The PDK used here is IHP SG13G2 with a modified .lib file: the timing, capacitance and power values were changed, while the .lef, .gds and wire RC files are unchanged. All results below are for the modified .lib, and differ from what the original PDK gives.

<file path="config.mk">
export PLATFORM = ihp-sg13g2
export DESIGN_NAME = receiver_datapath
export DESIGN_NICKNAME = d
export VERILOG_FILES = /design/src/rtl/receiver_datapath.sv
export SDC_FILE = /design/constraint.sdc
export NUM_CORES = 1
export LEC_CHECK = 0
export ABC_AREA = 1
export BUFFER_PORTS_ARGS = -buffer_cell sg13g2_buf_1
export CORE_MARGIN = 18
export CORE_UTILIZATION = 35
export DETAILED_ROUTE_END_ITERATION = 10
export LIB_FILES = /design/modified/sg13g2_stdcell_typ_1p20V_25C.lib
export SYNTH_ARGS = -nofsm -noshare
export SYNTH_HDL_FRONTEND = slang
export SYNTH_SLANG_ARGS = --single-unit
</file>
<file path="constraint.sdc">
create_clock -name i_clock -period 1.9 [get_ports i_clock]
set_clock_uncertainty 0.1 [all_clocks]
set_input_delay 0.095 -clock i_clock [delete_from_list [all_inputs] [get_ports i_clock]]
set_output_delay 0.095 -clock i_clock [all_outputs]
set_load 0.03 [all_outputs]
</file>
<file path="src/rtl/receiver_datapath.sv">
// UART RX datapath: line synchroniser, baud/bit counters and LSB-first deserialiser driven by the
// one-hot state flags of the receiver control FSM. Optional framing-error counter under RX_ERROR_COUNT_EN.
module receiver_datapath #(
    parameter int CLKS_PER_BIT = 16,
    parameter int DATA_BITS    = 8
) (
    input  logic                 i_clock,
    input  logic                 i_resetL,
    input  logic                 i_RX_async,
    input  logic                 i_state_is_START,
    input  logic                 i_state_is_DATA,
    input  logic                 i_state_is_STOP,
    output logic                 o_RX,
    output logic                 o_equal,
    output logic                 o_equal_MSB,
    output logic [DATA_BITS-1:0] o_data,
    output logic                 o_data_valid,
    output logic                 o_framing_error
`ifdef RX_ERROR_COUNT_EN
    ,
    output logic [7:0]           o_error_count
`endif
);

    localparam int CW = $clog2(CLKS_PER_BIT);
    localparam int BW = $clog2(DATA_BITS + 1);
    localparam logic [CW-1:0] TERM_START = CW'(CLKS_PER_BIT / 2 - 1);
    localparam logic [CW-1:0] TERM_BIT   = CW'(CLKS_PER_BIT - 1);
    localparam logic [BW-1:0] LAST_BIT   = BW'(DATA_BITS - 1);

    typedef enum logic [1:0] {ST_IDLE, ST_START, ST_DATA, ST_STOP} state_t;

    state_t                 state;
    logic                   rx_meta;
    logic [CW-1:0]          cnt;
    logic [CW-1:0]          terminal;
    logic [BW-1:0]          bidx;
    logic [DATA_BITS-1:0]   sr;

    // Illegal multi-hot flags resolve by priority STOP > DATA > START.
    always_comb begin
        state = ST_IDLE;
        if (i_state_is_STOP)       state = ST_STOP;
        else if (i_state_is_DATA)  state = ST_DATA;
        else if (i_state_is_START) state = ST_START;
    end

    // NOTE: o_equal is decoded only from registered cnt and the FSM flags, so it is a clean
    // one-cycle pulse; every state element below uses non-blocking assignments.
    always_comb begin
        terminal    = (state == ST_START) ? TERM_START : TERM_BIT;
        o_equal     = (state != ST_IDLE) && (cnt == terminal);
        o_equal_MSB = (state == ST_DATA) && (bidx == LAST_BIT);
    end

    // Synchroniser resets to the idle-high line level so no false start bit appears.
    always_ff @(posedge i_clock or negedge i_resetL) begin
        if (!i_resetL) begin
            rx_meta <= 1'b1;
            o_RX    <= 1'b1;
        end else begin
            rx_meta <= i_RX_async;
            o_RX    <= rx_meta;
        end
    end

    always_ff @(posedge i_clock or negedge i_resetL) begin
        if (!i_resetL) begin
            cnt <= '0;
        end else if (state == ST_IDLE || o_equal) begin
            cnt <= '0;
        end else begin
            cnt <= cnt + CW'(1);
        end
    end

    always_ff @(posedge i_clock or negedge i_resetL) begin
        if (!i_resetL) begin
            bidx <= '0;
            sr   <= '0;
        end else if (state != ST_DATA) begin
            bidx <= '0;
        end else if (o_equal) begin
            bidx <= bidx + BW'(1);
            sr   <= {o_RX, sr[DATA_BITS-1:1]};
        end
    end

    always_ff @(posedge i_clock or negedge i_resetL) begin
        if (!i_resetL) begin
            o_data          <= '0;
            o_data_valid    <= 1'b0;
            o_framing_error <= 1'b0;
        end else begin
            o_data_valid    <= (state == ST_STOP) && o_equal && o_RX;
            o_framing_error <= (state == ST_STOP) && o_equal && !o_RX;
            if ((state == ST_STOP) && o_equal && o_RX) begin
                o_data <= sr;
            end
        end
    end

`ifdef RX_ERROR_COUNT_EN
    always_ff @(posedge i_clock or negedge i_resetL) begin
        if (!i_resetL) begin
            o_error_count <= '0;
        end else if (o_framing_error && (o_error_count != 8'hFF)) begin
            o_error_count <= o_error_count + 8'd1;
        end
    end
`endif

endmodule

</file>
<file path="ihp-sg13g2_excerpts/config.mk">
# From ihp-sg13g2/config.mk (excerpt)
# A value set with ?= is a default, which the design's own settings replace.
export DONT_USE_CELLS += \
sg13g2_lgcp_1 \
sg13g2_sighold \
sg13g2_slgcp_1 \
sg13g2_dfrbp_2
export CORE_MARGIN ?= 17.5
export PLACE_DENSITY ?= 0.65
export MIN_ROUTING_LAYER    ?= Metal2
export MAX_ROUTING_LAYER    ?= Metal5
</file>
<file path="ihp-sg13g2_excerpts/tech.lef">
# From ihp-sg13g2/lef/sg13g2_tech.lef (excerpt)
LAYER Metal1
  TYPE ROUTING ;
  DIRECTION HORIZONTAL ;
  PITCH 0.42 ;
  WIDTH 0.16 ;
END Metal1
LAYER Metal2
  TYPE ROUTING ;
  DIRECTION VERTICAL ;
  PITCH 0.48 ;
  WIDTH 0.20 ;
END Metal2
LAYER Metal3
  TYPE ROUTING ;
  DIRECTION HORIZONTAL ;
  PITCH 0.42 ;
  WIDTH 0.20 ;
END Metal3
LAYER Metal4
  TYPE ROUTING ;
  DIRECTION VERTICAL ;
  PITCH 0.48 ;
  WIDTH 0.20 ;
END Metal4
LAYER Metal5
  TYPE ROUTING ;
  DIRECTION HORIZONTAL ;
  PITCH 0.42 ;
  WIDTH 0.20 ;
END Metal5
# From ihp-sg13g2/lef/sg13g2_stdcell.lef (excerpt)
SITE CoreSite
  CLASS CORE ;
  SIZE 0.48 BY 3.78 ;
END CoreSite
</file>
<file path="ihp-sg13g2_excerpts/setRC.tcl">
# From ihp-sg13g2/setRC.tcl (excerpt)
# Resistance in kohm and capacitance in pF, per um of wire. Final timing uses extracted values instead.
set_layer_rc -layer Metal2 -resistance 2.53519E-03 -capacitance 1.69121E-04
set_layer_rc -layer Metal3 -resistance 1.54329E-03 -capacitance 1.82832E-04
set_layer_rc -layer Metal4 -resistance 6.31424E-04 -capacitance 1.66454E-04
set_layer_rc -layer Metal5 -resistance 6.84051E-04 -capacitance 8.57431E-05
set_wire_rc -signal -resistance 2.07259E-03 -capacitance 1.73072E-04
set_wire_rc -clock -resistance 2.48603E-03 -capacitance 1.44812E-04
</file>
<file path="ihp-sg13g2_excerpts/modified/cells.lib">
/* modified .lib: these are not the original PDK's values */
/* Excerpt of the modified library that the flow read. Cells: for some kinds of gate, the type with
   the most instances after synthesis of the first run. It also covers part of the worst setup path
   after synthesis of the first run. Delay tables are given for some arcs of that path, cut to the
   rows and columns near its slews and loads. Further tables are examples, with their first few
   index points only. Everything else is left out. */
/* /design/modified/sg13g2_stdcell_typ_1p20V_25C.lib (modified) */
library (sg13g2_stdcell_typ_1p20V_25C) {
  delay_model : table_lookup;
  capacitive_load_unit (1,pf);
  leakage_power_unit : "1pW";
  time_unit : "1ns";
  voltage_unit : "1V";
  nom_voltage : 1.2;
  power_lut_template (POWER_7x7ds1) {
    variable_1 : input_transition_time;
    variable_2 : total_output_net_capacitance;
  }
  lu_table_template (TIMING_DELAY_7x7ds1) {
    variable_1 : input_net_transition;
    variable_2 : total_output_net_capacitance;
  }
  power_lut_template (passive_POWER_7x1ds1) {
    variable_1 : input_transition_time;
  }
  cell (sg13g2_a21oi_1) {
    area : 9.072;
    cell_leakage_power : 130.504;
    pin (Y) {
      direction : "output";
      function : "!((A1*A2)+B1)";
      timing () {
        related_pin : "A1";
        timing_sense : negative_unate;
        timing_type : combinational;
        cell_rise (TIMING_DELAY_7x7ds1) {
          index_1 ("0.0186, 0.0966");
          index_2 ("0.001, 0.0234, 0.039");
          values ( \
            "0.0858457, 0.327026, 0.491787", \
            "0.132945, 0.386426, 0.551963" \
          );
        }
      }
    }
    pin (A1) {
      direction : "input";
      capacitance : 0.00210974;
    }
    pin (A2) {
      direction : "input";
      capacitance : 0.00213464;
    }
    pin (B1) {
      direction : "input";
      capacitance : 0.0020148;
    }
  }
  cell (sg13g2_buf_4) {
    area : 14.5152;
    cell_leakage_power : 840.011;
    pin (X) {
      direction : "output";
      function : "A";
      timing () {
        related_pin : "A";
        timing_sense : positive_unate;
        timing_type : combinational;
        cell_fall (TIMING_DELAY_7x7ds1) {
          index_1 ("0.0186, 0.0966");
          index_2 ("0.001, 0.0936, 0.156");
          values ( \
            "0.10116, 0.205167, 0.262536", \
            "0.161749, 0.267389, 0.325013" \
          );
        }
      }
    }
    pin (A) {
      direction : "input";
      capacitance : 0.00348002;
    }
  }
  cell (sg13g2_dfrbpq_1) {
    area : 48.9888;
    cell_leakage_power : 638.145;
    pin (Q) {
      direction : "output";
      function : "IQ";
      timing () {
        related_pin : "CLK";
        timing_sense : non_unate;
        timing_type : rising_edge;
        cell_rise (TIMING_DELAY_7x7ds1) {
          index_1 ("0.0186, 0.0966, 0.174");
          index_2 ("0.001, 0.0234");
          values ( \
            "0.223526, 0.316825", \
            "0.277253, 0.371374", \
            "0.313959, 0.407907" \
          );
        }
      }
    }
    pin (CLK) {
      direction : "input";
      capacitance : 0.00238192;
      internal_power () {
        rise_power (passive_POWER_7x1ds1) {
          index_1 ("0.0186, 0.0966");
          values ( \
            "0.00784323, 0.00756895" \
          );
        }
      }
    }
    pin (D) {
      direction : "input";
      capacitance : 0.00122087;
    }
    pin (RESET_B) {
      direction : "input";
      capacitance : 0.00437453;
    }
    ff (IQ,IQN) {
      clear : "RESET_B'";
      clocked_on : "CLK";
      next_state : "D";
    }
  }
  cell (sg13g2_inv_1) {
    area : 5.4432;
    cell_leakage_power : 77.4939;
    pin (Y) {
      direction : "output";
      function : "!(A)";
      timing () {
        related_pin : "A";
        timing_sense : negative_unate;
        timing_type : combinational;
        cell_rise (TIMING_DELAY_7x7ds1) {
          index_1 ("0.0186, 0.0966");
          index_2 ("0.001, 0.0234, 0.039");
          values ( \
            "0.038456, 0.158757, 0.239616", \
            "0.0744885, 0.238199, 0.32228" \
          );
        }
      }
    }
    pin (A) {
      direction : "input";
      capacitance : 0.00226529;
    }
  }
  cell (sg13g2_nand2_2) {
    area : 10.8864;
    cell_leakage_power : 208.774;
    pin (Y) {
      direction : "output";
      function : "!(A*B)";
      internal_power () {
        related_pin : "B";
        rise_power (POWER_7x7ds1) {
          index_1 ("0.0186, 0.0966, 0.174");
          index_2 ("0.001, 0.0468, 0.078");
          values ( \
            "0.00318521, 0.00346054, 0.00341331", \
            "0.00295277, 0.00323383, 0.00326837", \
            "0.00317438, 0.00317143, 0.00321679" \
          );
        }
      }
    }
    pin (A) {
      direction : "input";
      capacitance : 0.00397005;
    }
    pin (B) {
      direction : "input";
      capacitance : 0.00405632;
    }
  }
  cell (sg13g2_nand3_1) {
    area : 9.072;
    pin (Y) {
      direction : "output";
      function : "!(A*B*C)";
      timing () {
        related_pin : "A";
        timing_sense : negative_unate;
        timing_type : combinational;
        cell_fall (TIMING_DELAY_7x7ds1) {
          index_1 ("0.0186, 0.0966, 0.174");
          index_2 ("0.001, 0.0234");
          values ( \
            "0.0544727, 0.223501", \
            "0.0860815, 0.26918", \
            "0.106185, 0.312888" \
          );
        }
      }
    }
    pin (A) {
      direction : "input";
      capacitance : 0.00204464;
    }
    pin (B) {
      direction : "input";
      capacitance : 0.00213674;
    }
    pin (C) {
      direction : "input";
      capacitance : 0.00211521;
    }
  }
  cell (sg13g2_nor2_1) {
    area : 7.2576;
    cell_leakage_power : 105.313;
    pin (Y) {
      direction : "output";
      function : "!(A+B)";
    }
    pin (A) {
      direction : "input";
      capacitance : 0.00294946;
    }
    pin (B) {
      direction : "input";
      capacitance : 0.00283149;
    }
  }
  cell (sg13g2_nor2_2) {
    area : 10.8864;
    pin (Y) {
      direction : "output";
      function : "!(A+B)";
      timing () {
        related_pin : "A";
        timing_sense : negative_unate;
        timing_type : combinational;
        cell_rise (TIMING_DELAY_7x7ds1) {
          index_1 ("0.0186, 0.0966");
          index_2 ("0.001, 0.0234, 0.039");
          values ( \
            "0.0523948, 0.14125, 0.201575", \
            "0.0834284, 0.182074, 0.243458" \
          );
        }
      }
      timing () {
        related_pin : "B";
        timing_sense : negative_unate;
        timing_type : combinational;
        cell_rise (TIMING_DELAY_7x7ds1) {
          index_1 ("0.0186, 0.0966");
          index_2 ("0.001, 0.0234");
          values ( \
            "0.041311, 0.132092", \
            "0.0686079, 0.177212" \
          );
        }
      }
    }
    pin (A) {
      direction : "input";
      capacitance : 0.00562922;
    }
    pin (B) {
      direction : "input";
      capacitance : 0.00543619;
    }
  }
  cell (sg13g2_o21ai_1) {
    area : 9.072;
    cell_leakage_power : 303.936;
    pin (Y) {
      direction : "output";
      function : "!((A1+A2)*B1)";
      timing () {
        related_pin : "A1";
        timing_sense : negative_unate;
        timing_type : combinational;
        cell_rise (TIMING_DELAY_7x7ds1) {
          index_1 ("0.0186, 0.0966, 0.174");
          index_2 ("0.001, 0.0234");
          values ( \
            "0.0969202, 0.324259", \
            "0.138255, 0.371246", \
            "0.165132, 0.411459" \
          );
        }
      }
      internal_power () {
        related_pin : "B1";
        rise_power (POWER_7x7ds1) {
          index_1 ("0.0186, 0.0966, 0.174");
          index_2 ("0.001, 0.0234, 0.039");
          values ( \
            "0.001519, 0.00197964, 0.0019728", \
            "0.00138144, 0.00176794, 0.00180289", \
            "0.00151444, 0.00163819, 0.00176049" \
          );
        }
      }
    }
    pin (A1) {
      direction : "input";
      capacitance : 0.00229265;
    }
    pin (A2) {
      direction : "input";
      capacitance : 0.00227161;
    }
    pin (B1) {
      direction : "input";
      capacitance : 0.00218255;
    }
  }
  cell (sg13g2_xnor2_1) {
    area : 14.5152;
    cell_leakage_power : 375.9;
    pin (Y) {
      direction : "output";
      function : "!(A^B)";
      timing () {
        related_pin : "A";
        timing_sense : non_unate;
        timing_type : combinational;
        cell_rise (TIMING_DELAY_7x7ds1) {
          index_1 ("0.0186, 0.0966");
          index_2 ("0.001, 0.0234");
          values ( \
            "0.0854019, 0.292672", \
            "0.128642, 0.343175" \
          );
        }
      }
    }
    pin (A) {
      direction : "input";
      capacitance : 0.00387904;
    }
    pin (B) {
      direction : "input";
      capacitance : 0.00351093;
    }
  }
}
</file>
The following results are with the modified .lib, not the original.
# Use of the excerpt's cells after synthesis of the first run
[synth_cell_usage] lib_cell="dfrbpq_1" n=28 total_area_um2=1371.7
[synth_cell_usage] lib_cell="nand2_2" n=21 total_area_um2=228.6
[synth_cell_usage] lib_cell="o21ai_1" n=14 total_area_um2=127.0
[synth_cell_usage] lib_cell="inv_1" n=14 total_area_um2=76.2
[synth_cell_usage] lib_cell="nand3_1" n=7 total_area_um2=63.5
[synth_cell_usage] lib_cell="nor2_1" n=5 total_area_um2=36.3
[synth_cell_usage] lib_cell="buf_4" n=3 total_area_um2=43.5
[synth_cell_usage] lib_cell="nor2_2" n=3 total_area_um2=32.7
[synth_cell_usage] lib_cell="xnor2_1" n=1 total_area_um2=14.5
[synth_cell_usage] lib_cell="a21oi_1" n=1 total_area_um2=9.1
[synth_cell_usage] lib_cell="other types (9)" n=39 total_area_um2=352.0
[synth_cell_usage] lib_cell="all cells" n=136 total_area_um2=2355.1

# Slew, load and delay along the worst setup path after synthesis of the first run
# Ideal clock, no wire load.
[synth_path_start] path_kind="reg-to-reg" launch_clk_at_ns=0.0000
[synth_path_arcs] lib_cell="dfrbpq_1" pins="CLK->Q" edge_in_out="rise->rise" input_transition_ns=0.0000 fanout=4 load_pF=0.0120 cell_delay_ns=0.2562 out_arrival_ns=0.2562
[synth_path_arcs] lib_cell="nand2_2" pins="A->Y" edge_in_out="rise->fall" input_transition_ns=0.0846 fanout=3 load_pF=0.0096 cell_delay_ns=0.0839 out_arrival_ns=0.3402
[synth_path_arcs] lib_cell="nor2_2" pins="B->Y" edge_in_out="fall->rise" input_transition_ns=0.0644 fanout=2 load_pF=0.0066 cell_delay_ns=0.0828 out_arrival_ns=0.4229
[synth_path_arcs] lib_cell="nand2_2" pins="B->Y" edge_in_out="rise->fall" input_transition_ns=0.0708 fanout=1 load_pF=0.0057 cell_delay_ns=0.0751 out_arrival_ns=0.4980
[synth_path_arcs] lib_cell="nor2_2" pins="A->Y" edge_in_out="fall->rise" input_transition_ns=0.0430 fanout=2 load_pF=0.0122 cell_delay_ns=0.1082 out_arrival_ns=0.6062
[synth_path_arcs] lib_cell="buf_8" pins="A->X" edge_in_out="rise->rise" input_transition_ns=0.0951 fanout=10 load_pF=0.0486 cell_delay_ns=0.1812 out_arrival_ns=0.7874
[synth_path_arcs] lib_cell="nand3_1" pins="A->Y" edge_in_out="rise->fall" input_transition_ns=0.0654 fanout=1 load_pF=0.0033 cell_delay_ns=0.0919 out_arrival_ns=0.8793
[synth_path_arcs] lib_cell="buf_4" pins="A->X" edge_in_out="fall->fall" input_transition_ns=0.0747 fanout=9 load_pF=0.0335 cell_delay_ns=0.1816 out_arrival_ns=1.0609
[synth_path_arcs] lib_cell="nand2_2" pins="A->Y" edge_in_out="fall->rise" input_transition_ns=0.0672 fanout=1 load_pF=0.0040 cell_delay_ns=0.0464 out_arrival_ns=1.1073
[synth_path_arcs] lib_cell="nand2_2" pins="A->Y" edge_in_out="rise->fall" input_transition_ns=0.0578 fanout=1 load_pF=0.0012 cell_delay_ns=0.0481 out_arrival_ns=1.1554
[synth_path_end] arrival_time_ns=1.1554 required_time_ns=1.6249 setup_slack_ns=0.4695

The following results are with the modified .lib, not the original.
==> results.toml, run 1 <==
[sta]
fmax_mhz = 617
hold_violations = 0
setup_tns_ns = 0
post-route-period-util_pct = 85.3
finalSetupViolCount = 0
maxSlewViolCount = 0
relSlewSlack_pct = 86.3
drv_fanout = 0
finalCriticalPeriod_ns = 1.62
worst_slew_pin_slew_ns = 0.344
rsz0062_at_grt = "no"

[worst_hold_path]
hp-class = "primary input to register"
holdPathStages = 3
min_to = "o_framing_error$_DFF_PN0_"
min_from = "i_state_is_STOP"

[place]
place_congestion = 0.437
hpwlAfterDp_um = 2780
placed_area_um2 = 2480
port_buffers = 18
dp.cells = 159

[cells_and_area]
nFillCells = 412
nets = 173
antennaDiodeCount = 0
area_growth_syn_to_layout_pct = 9.25
drive_above_1_share_pct = 20.0
finalNonFillerCells = 165
finalCoreUtilization_pct = 39.7
design_area_um2 = 2570

[routing]
drt-wirelength-per-cell_um = 20.7
totalWireLength_um = 3420
ant_nets = 0
num_vias = 925
dr.pass1.iters = 4
initialDrtViolationCount = 10
drcViolationCount = 0
viasPerCell = 5.61

[setup_path]
r2r-end = "o_data_valid$_DFF_PN0_"
crit_type = "register to register"
crit_path_end_kind = "register"
start_kind = "register"
path_delay_family = "simple AND/OR/NAND/NOR gates"
critical_path.n_buffers_inverters = 2
crit_path_max_incr_delay_ns = 0.33
ff2ff_path_depth = 7
cp.required_ns = 1.94
critPathSlowestCell = "dfrbpq_1"
cp_max_fo = 8
r2r_slack_ns = 0.28
crit_chain = "nand2_2, nor2_2, nand2_2, nor2_2, nand3_1, buf_1, inv_1"
cp.arrival_ns = 1.66
r2r-start = "cnt[0]$_DFF_PN0_"

[power]
ir_drop_v = 0.00292
combPwrFrac_pct = 14.0
clockPowerShare_pct = 19.5
p_total_mw = 0.991
switchingPower_mw = 0.230
p_sw_share_pct = 23.2
p_per_area_nw_per_um2 = 385
internal_power_mw = 0.761
leakage_nw = 329
pwr-share-seq_pct = 66.5

[logic_synthesis]
syn-num-nets = 142
synth_cell_types = 19
synth-seq-cells = 28
ys.warnings.count = 1
synth-seq-area-share_pct = 58.2
synthCells = 136
syn-cell-area_um2 = 2360
avgSynthCellArea_um2 = 17.3

[die]
design.die.area_um2 = 13900
io_pins = 19
core_um2 = 6480
die_h_um = 118
start_util_pct = 36.4
n_tap_cell = 0
die_w_um = 118
num_rows = 21

[outcome]
outcome = "finished clean"

[cts]
cts_tree = "built"
cts_made_buffers = 5
clk_pin_slew_ns = 0.07
cts_setup_buffers = 0
cts_root_buffer = "buf_4"
cts.htree.levels = 2
post_cts_resized = 0
hold_buffers = 1
clock-sinks = 28
clock_latency_ns = 0.33
cts.path.max_buffers = 2

[grt]
grtUsageTotal_pct = 3.79
grt_max_degree = 9
grt_pass1_wl_um = 5840
antenna_found_initial = 0
grt-ovfl-total = 0
first_global_vias = 985

[run]
drv_cap = 0
-- final cells by class --
class / count / area (µm²) / share of cell area (%)
Sequential cell: 28 / 1370 / 53.3
Multi-Input combinational cell: 86 / 807 / 31.4
Timing Repair Buffer: 29 / 220 / 8.53
Inverter: 17 / 102 / 3.95
Clock buffer: 5 / 72.6 / 2.82
-- sequential cells by signal (all words and copies together) (netlist names) --
name	count
o_data	8
o_RX	1
o_data_valid	1
sr	8
rx_meta	1
cnt	4
bidx	4
o_framing_error	1
-- cells by family after synthesis --
| kind of cell | Yosys count | share of synthesized area (%) |
|---|---|---|
| AOI/OAI and AO/OA | 15 | 5.78 |
| xor gates and xnor gates | 2 | 1.23 |
| buffers and inverters | 22 | 7.47 |
| DFF | 28 | 58.2 |
| and+or+nand+nor | 69 | 27.3 |
-- power groups by stage --
stage	Combinational (mW)	Clock, mW	Sequential, mW
after floorplan	0.0940	0	0.673
after global placement	0.130	0	0.669
after detailed placement	0.137	0	0.673
after CTS	0.140	0.197	0.660
after global routing	0.160	0.217	0.665
final	0.139	0.194	0.659
-- cell usage after synthesis, drive strengths merged --
cell    number  area [µm²]
dfrbpq      28        1370
buf          5        74.4
nor3         3        27.2
a21oi        1        9.07
xor2         1        14.5
nor2         8        68.9
xnor2        1        14.5
o21ai       14         127
nand2       42         381
inv         17         102
nand2b       1        14.5
nand3        7        63.5
nand4        8        87.1
-- worst reg2reg max path: cells and delay by family, from the launching register on --
family / cells / stage delay (ns)
buffers and inverters: 2 / 0.42
flip-flops: 1 / 0.33
AND/OR/NAND/NOR: 5 / 0.59
-- how the worst max path moves through the flow --
stage	start	end	slack [ns]	depth (start not counted)
after global placement	i_state_is_STOP	o_data_valid$_DFF_PN0_	0.39	9
after floorplan	cnt[0]$_DFF_PN0_	o_data[0]$_DFFE_PN0P_	0.47	9
after detailed placement	cnt[0]$_DFF_PN0_	sr[6]$_DFFE_PN0P_	0.32	7
after global routing	cnt[0]$_DFF_PN0_	o_data_valid$_DFF_PN0_	0.12	7
after CTS	cnt[0]$_DFF_PN0_	o_data_valid$_DFF_PN0_	0.27	7
final	cnt[0]$_DFF_PN0_	o_data_valid$_DFF_PN0_	0.28	7
-- cells in the final DEF, fill, tap and decap left out --
cell and instances:
nor2_2 3, buf_1 28, nand2b_2 1, nand3_1 7
o21ai_1 14, nor3_1 3, nor2_1 5, nand2_1 21
dlygate4sd3_1 1, inv_2 2, inv_1 14, nand2_2 21
xor2_1 1, buf_4 5, inv_4 1, a21oi_1 1
dfrbpq_1 28, xnor2_1 1, nand4_1 8
-- per-layer routing --
metal,wire [µm],share of wire [%],up-vias,GRT usage (%)
Metal5,0,0,-,0
Metal4,49,1.4,0,0
Metal3,1240,36,12,5.17
Metal2,2130,62,395,10.7
Metal1,-,-,518,-
-- through the flow --
step                hold slack [ns]  setup WS [ns]
finish                       0.0512          0.279
global route                 0.0435          0.125
CTS                          0.0486          0.267
detailed placement            0.172          0.325
global placement              0.169          0.387
floorplan                    0.0767          0.470
Power figures use the tool's default switching activity.
==> run 2: changes to the inputs <==
--- a/config.mk
+++ b/config.mk
@@ -8,9 +8,10 @@
 export ABC_AREA = 1
 export BUFFER_PORTS_ARGS = -buffer_cell sg13g2_buf_1
 export CORE_MARGIN = 18
-export CORE_UTILIZATION = 35
+export CORE_UTILIZATION = 45
 export DETAILED_ROUTE_END_ITERATION = 10
 export LIB_FILES = /design/modified/sg13g2_stdcell_typ_1p20V_25C.lib
+export PLACE_DENSITY = 0.67
 export SYNTH_ARGS = -nofsm -noshare
 export SYNTH_HDL_FRONTEND = slang
 export SYNTH_SLANG_ARGS = --single-unit
The following results are with the modified .lib, not the original.
==> results.toml, run 2 (same netlist as run 1, synthesis figures left out) <==
[outcome]
outcome = "finished clean"

[die]
die_w_um = 108
core_um2 = 4900
num_rows = 18
n_tap_cell = 0
start_util_pct = 48.1
die_h_um = 108
io_pins = 19
design.die.area_um2 = 11700

[power]
p_per_area_nw_per_um2 = 385
leakage_nw = 209
ir_drop_v = 0.00233

[cts]
cts_made_buffers = 5
clk_pin_slew_ns = 0.07
clock_latency_ns = 0.34
cts.htree.levels = 2
cts.path.max_buffers = 2
cts_tree = "built"
clock-sinks = 28
cts_setup_buffers = 0
cts_root_buffer = "buf_4"

[setup_path]
ff2ff_path_depth = 7
cp.required_ns = 1.70
cp_max_fo = 8
crit_type = "register to output port"
cp.arrival_ns = 1.53
crit_path_end_kind = "output port"
start_kind = "register"

[place]
port_buffers = 18
place_congestion = 0.480
hpwlAfterDp_um = 2780
preCtsSetupSlack_ns = 0.306
placed_area_um2 = 2480

[cells_and_area]
nets = 173
nFillCells = 285
area_growth_syn_to_layout_pct = 9.40
final_common_cell = "dfrbpq_1"
drive_above_1_share_pct = 21.2
layout_common_cells = "dfrbpq_1, buf_1, nand2_2, nand2_1"
design_area_um2 = 2580
largest_registers = "o_data (8), sr (8)"
antennaDiodeCount = 0

[grt]
grt-ovfl-total = 0
antenna_found_initial = 0
grtUsageTotal_pct = 4.64
first_global_vias = 972
grt_pass1_wl_um = 6010
grt_max_degree = 9

[routing]
num_vias = 937
viasPerCell = 5.68
totalWireLength_um = 3540
drcViolationCount = 0
dr.pass1.iters = 4
initialDrtViolationCount = 64
drt-wirelength-per-cell_um = 21.5
ant_nets = 0

[sta]
finalSetupViolCount = 0
post-route-period-util_pct = 90.8
fmax_mhz = 579
worst_slew_pin_slew_ns = 0.384
fin_hold_ws_ns = 0.0219
relSlewSlack_pct = 84.7
drv_fanout = 0
timing.final.ws_setup_ns = 0.174
setup_tns_ns = 0
rsz0062_at_grt = "no"
maxSlewViolCount = 0
hold_violations = 0
finalCriticalPeriod_ns = 1.73

[run]
drv_cap = 0

[worst_hold_path]
hp-class = "primary input to asynchronous set/reset pin"
run 2: what timing repair did:
item | in CTS | in global routing
endpoints found under the setup margin | 0 | 1
endpoints found under the hold margin | 1 | 0
hold buffers | 1 | 0
gates resized for setup | 0 | 2
run 2: metal layers:
metal,GRT usage [%],routed length [µm]
Metal4,0,46
Metal3,7.37,1570
Metal2,11.8,1930
Metal5,0,0
run 2: final cells by class:
class	instances	area [µm²]	share of cell area (%)
multi-input combinational	86	807	31.3
clock buffer	5	72.6	2.82
timing repair buffer	29	223	8.66
sequential	28	1370	53.2
inverter	17	102	3.94
run 2: path summary, 6_finish.rpt:
| kind | slack, ns | start | end |
|---|---|---|---|
| worst max-delay path | 0.17 | cnt[0]$_DFF_PN0_ | o_equal |
| worst min-delay path | 0.02 | i_resetL | rx_meta$_DFF_PN1_ |
| worst max register to register | 0.32 | cnt[0]$_DFF_PN0_ | sr[4]$_DFFE_PN0P_ |
| worst min register to register | 0.19 | rx_meta$_DFF_PN1_ | o_RX$_DFF_PN1_ |
| max in group asynchronous | 1.13 | i_resetL | cnt[1]$_DFF_PN0_ |
| min in group i_clock | 0.06 | i_state_is_START | cnt[2]$_DFF_PN0_ |
run 2: stage by stage:
step                cells  util, %  power [mW]
floorplan             136        -       0.767
global placement      159     50.7       0.798
detailed placement    159     50.7       0.809
CTS                   165     52.5        1.00
global route          165     52.6        1.05
finish                165     52.6       0.993
run 2: critical path, stage by stage (launching register included):
cell and delay (ns):
dfrbpq_1 0.32, nand2_2 0.10, nor2_2 0.09, nand2_2 0.08, nor2_2 0.13, buf_2 0.23
buf_2 0.24
run 2: where the power goes:
part	internal (mW)	total (mW)	switching, mW
clock	0.0869	0.195	0.108
sequential	0.630	0.660	0.0308
combinational	0.0463	0.137	0.0910
==> run 3: changes to the inputs <==
--- a/config.mk
+++ b/config.mk
@@ -10,6 +10,7 @@
 export CORE_MARGIN = 18
 export CORE_UTILIZATION = 45
 export DETAILED_ROUTE_END_ITERATION = 10
+export HOLD_SLACK_MARGIN = 0.08
 export LIB_FILES = /design/modified/sg13g2_stdcell_typ_1p20V_25C.lib
 export PLACE_DENSITY = 0.67
 export SYNTH_ARGS = -nofsm -noshare
The following results are with the modified .lib, not the original.
==> results.toml, run 3 (same netlist as run 1, synthesis figures left out) <==
[grt]
grt_pass1_wl_um = 6090
grtUsageTotal_pct = 4.69
first_global_vias = 981
grt-ovfl-total = 0
antenna_found_initial = 0
grt_max_degree = 9

[outcome]
outcome = "finished clean"

[die]
die_h_um = 108
num_rows = 18
n_tap_cell = 0
design.die.area_um2 = 11700
die_w_um = 108
core_um2 = 4900
start_util_pct = 48.1
io_pins = 19

[cts]
clk_pin_slew_ns = 0.07
cts_root_buffer = "buf_4"
cts_tree = "built"
clock_latency_ns = 0.34
clock-sinks = 28
cts_made_buffers = 5
cts_setup_buffers = 0
cts.path.max_buffers = 2
cts.htree.levels = 2

[worst_hold_path]
hp-class = "primary input to register"

[setup_path]
critPathSlowestCell = "dfrbpq_1"
cp.required_ns = 1.70
crit_path_max_incr_delay_ns = 0.32
crit_type = "register to output port"
cp_max_fo = 8
crit_chain = "nand2_2, nor2_2, nand2_2, nor2_2, buf_2, buf_2"
crit_path_end_kind = "output port"
start_kind = "register"
cp.arrival_ns = 1.54

[cells_and_area]
design_area_um2 = 2630
drive_above_1_share_pct = 20.8
nFillCells = 280
finalCoreUtilization_pct = 53.6
largest_registers = "o_data (8), sr (8)"
nets = 176
area_growth_syn_to_layout_pct = 11.5
layout_common_cells = "dfrbpq_1, buf_1, nand2_2, nand2_1"
antennaDiodeCount = 0
final_common_cell = "dfrbpq_1"

[sta]
post-route-period-util_pct = 91.3
hold_violations = 0
finalCriticalPeriod_ns = 1.73
finalSetupViolCount = 0
worst_slew_pin_slew_ns = 0.384
drv_fanout = 0
setup_tns_ns = 0
maxSlewViolCount = 0
fmax_mhz = 577
relSlewSlack_pct = 84.7
rsz0062_at_grt = "no"

[place]
placed_area_um2 = 2480
port_buffers = 18
hpwlAfterDp_um = 2780
place_congestion = 0.480

[run]
drv_cap = 0

[routing]
viasPerCell = 5.71
drcViolationCount = 0
dr.pass1.iters = 4
num_vias = 960
totalWireLength_um = 3560
ant_nets = 0
drt-wirelength-per-cell_um = 21.2
initialDrtViolationCount = 54

[power]
p_total_mw = 0.997
ir_drop_v = 0.00283
leakage_nw = 208
p_per_area_nw_per_um2 = 380
## run 3: critical path, delay by kind of cell, from the launching register on
family / cells / cell delay [ns]
and+or+nand+nor: 4 / 0.42
buffers and inverters: 2 / 0.47
DFF: 1 / 0.32
## run 3: through the flow
step / cells / hold slack, ns / setup slack [ns]
final: 168 / 0.152 / 0.165
after global routing: 168 / 0.159 / 0.0295
after CTS: 168 / 0.142 / 0.0605
after detailed placement: 159 / 0.168 / 0.306
after global placement: 159 / 0.166 / 0.384
after floorplan: 136 / 0.0767 / 0.470
## run 3: final cells by class
cell class / count / area, µm² / area share (%)
clock buffer: 5 / 72.6 / 2.76
inverter: 17 / 102 / 3.87
multi-input combinational: 86 / 807 / 30.8
sequential: 28 / 1370 / 52.2
timing repair buffer: 32 / 272 / 10.4
## run 3: layer usage
metal / wire length, µm / track usage, %
Metal2: 1940 / 12.0
Metal3: 1570 / 7.40
Metal4: 54 / 0
Metal5: 0 / 0
## run 3: worst paths after layout
path	start	end	slack, ns	cells past startpoint
setup / recovery	cnt[0]$_DFF_PN0_	o_equal	0.17	6
hold / removal	i_state_is_STOP	o_data[0]$_DFFE_PN0P_	0.15	4
setup reg to reg	cnt[0]$_DFF_PN0_	sr[4]$_DFFE_PN0P_	0.31	7
hold reg to reg	rx_meta$_DFF_PN1_	o_RX$_DFF_PN1_	0.19	0
max in group asynchronous	i_resetL	cnt[1]$_DFF_PN0_	0.54	3
min in group asynchronous	i_resetL	rx_meta$_DFF_PN1_	0.61	2
## run 3: report_power, final
part           switching, mW  total [mW]  internal [mW]
combinational         0.0924       0.141         0.0490
clock                  0.108       0.195         0.0869
sequential            0.0307       0.660          0.630
total                  0.231       0.997          0.765
## run 3: what timing repair did
| item | in CTS | in global routing |
|---|---|---|
| setup endpoints to repair | 0 | 1 |
| hold buffers | 4 | 0 |
| hold endpoints to repair | 6 | 0 |
| gates resized for setup | 0 | 2 |
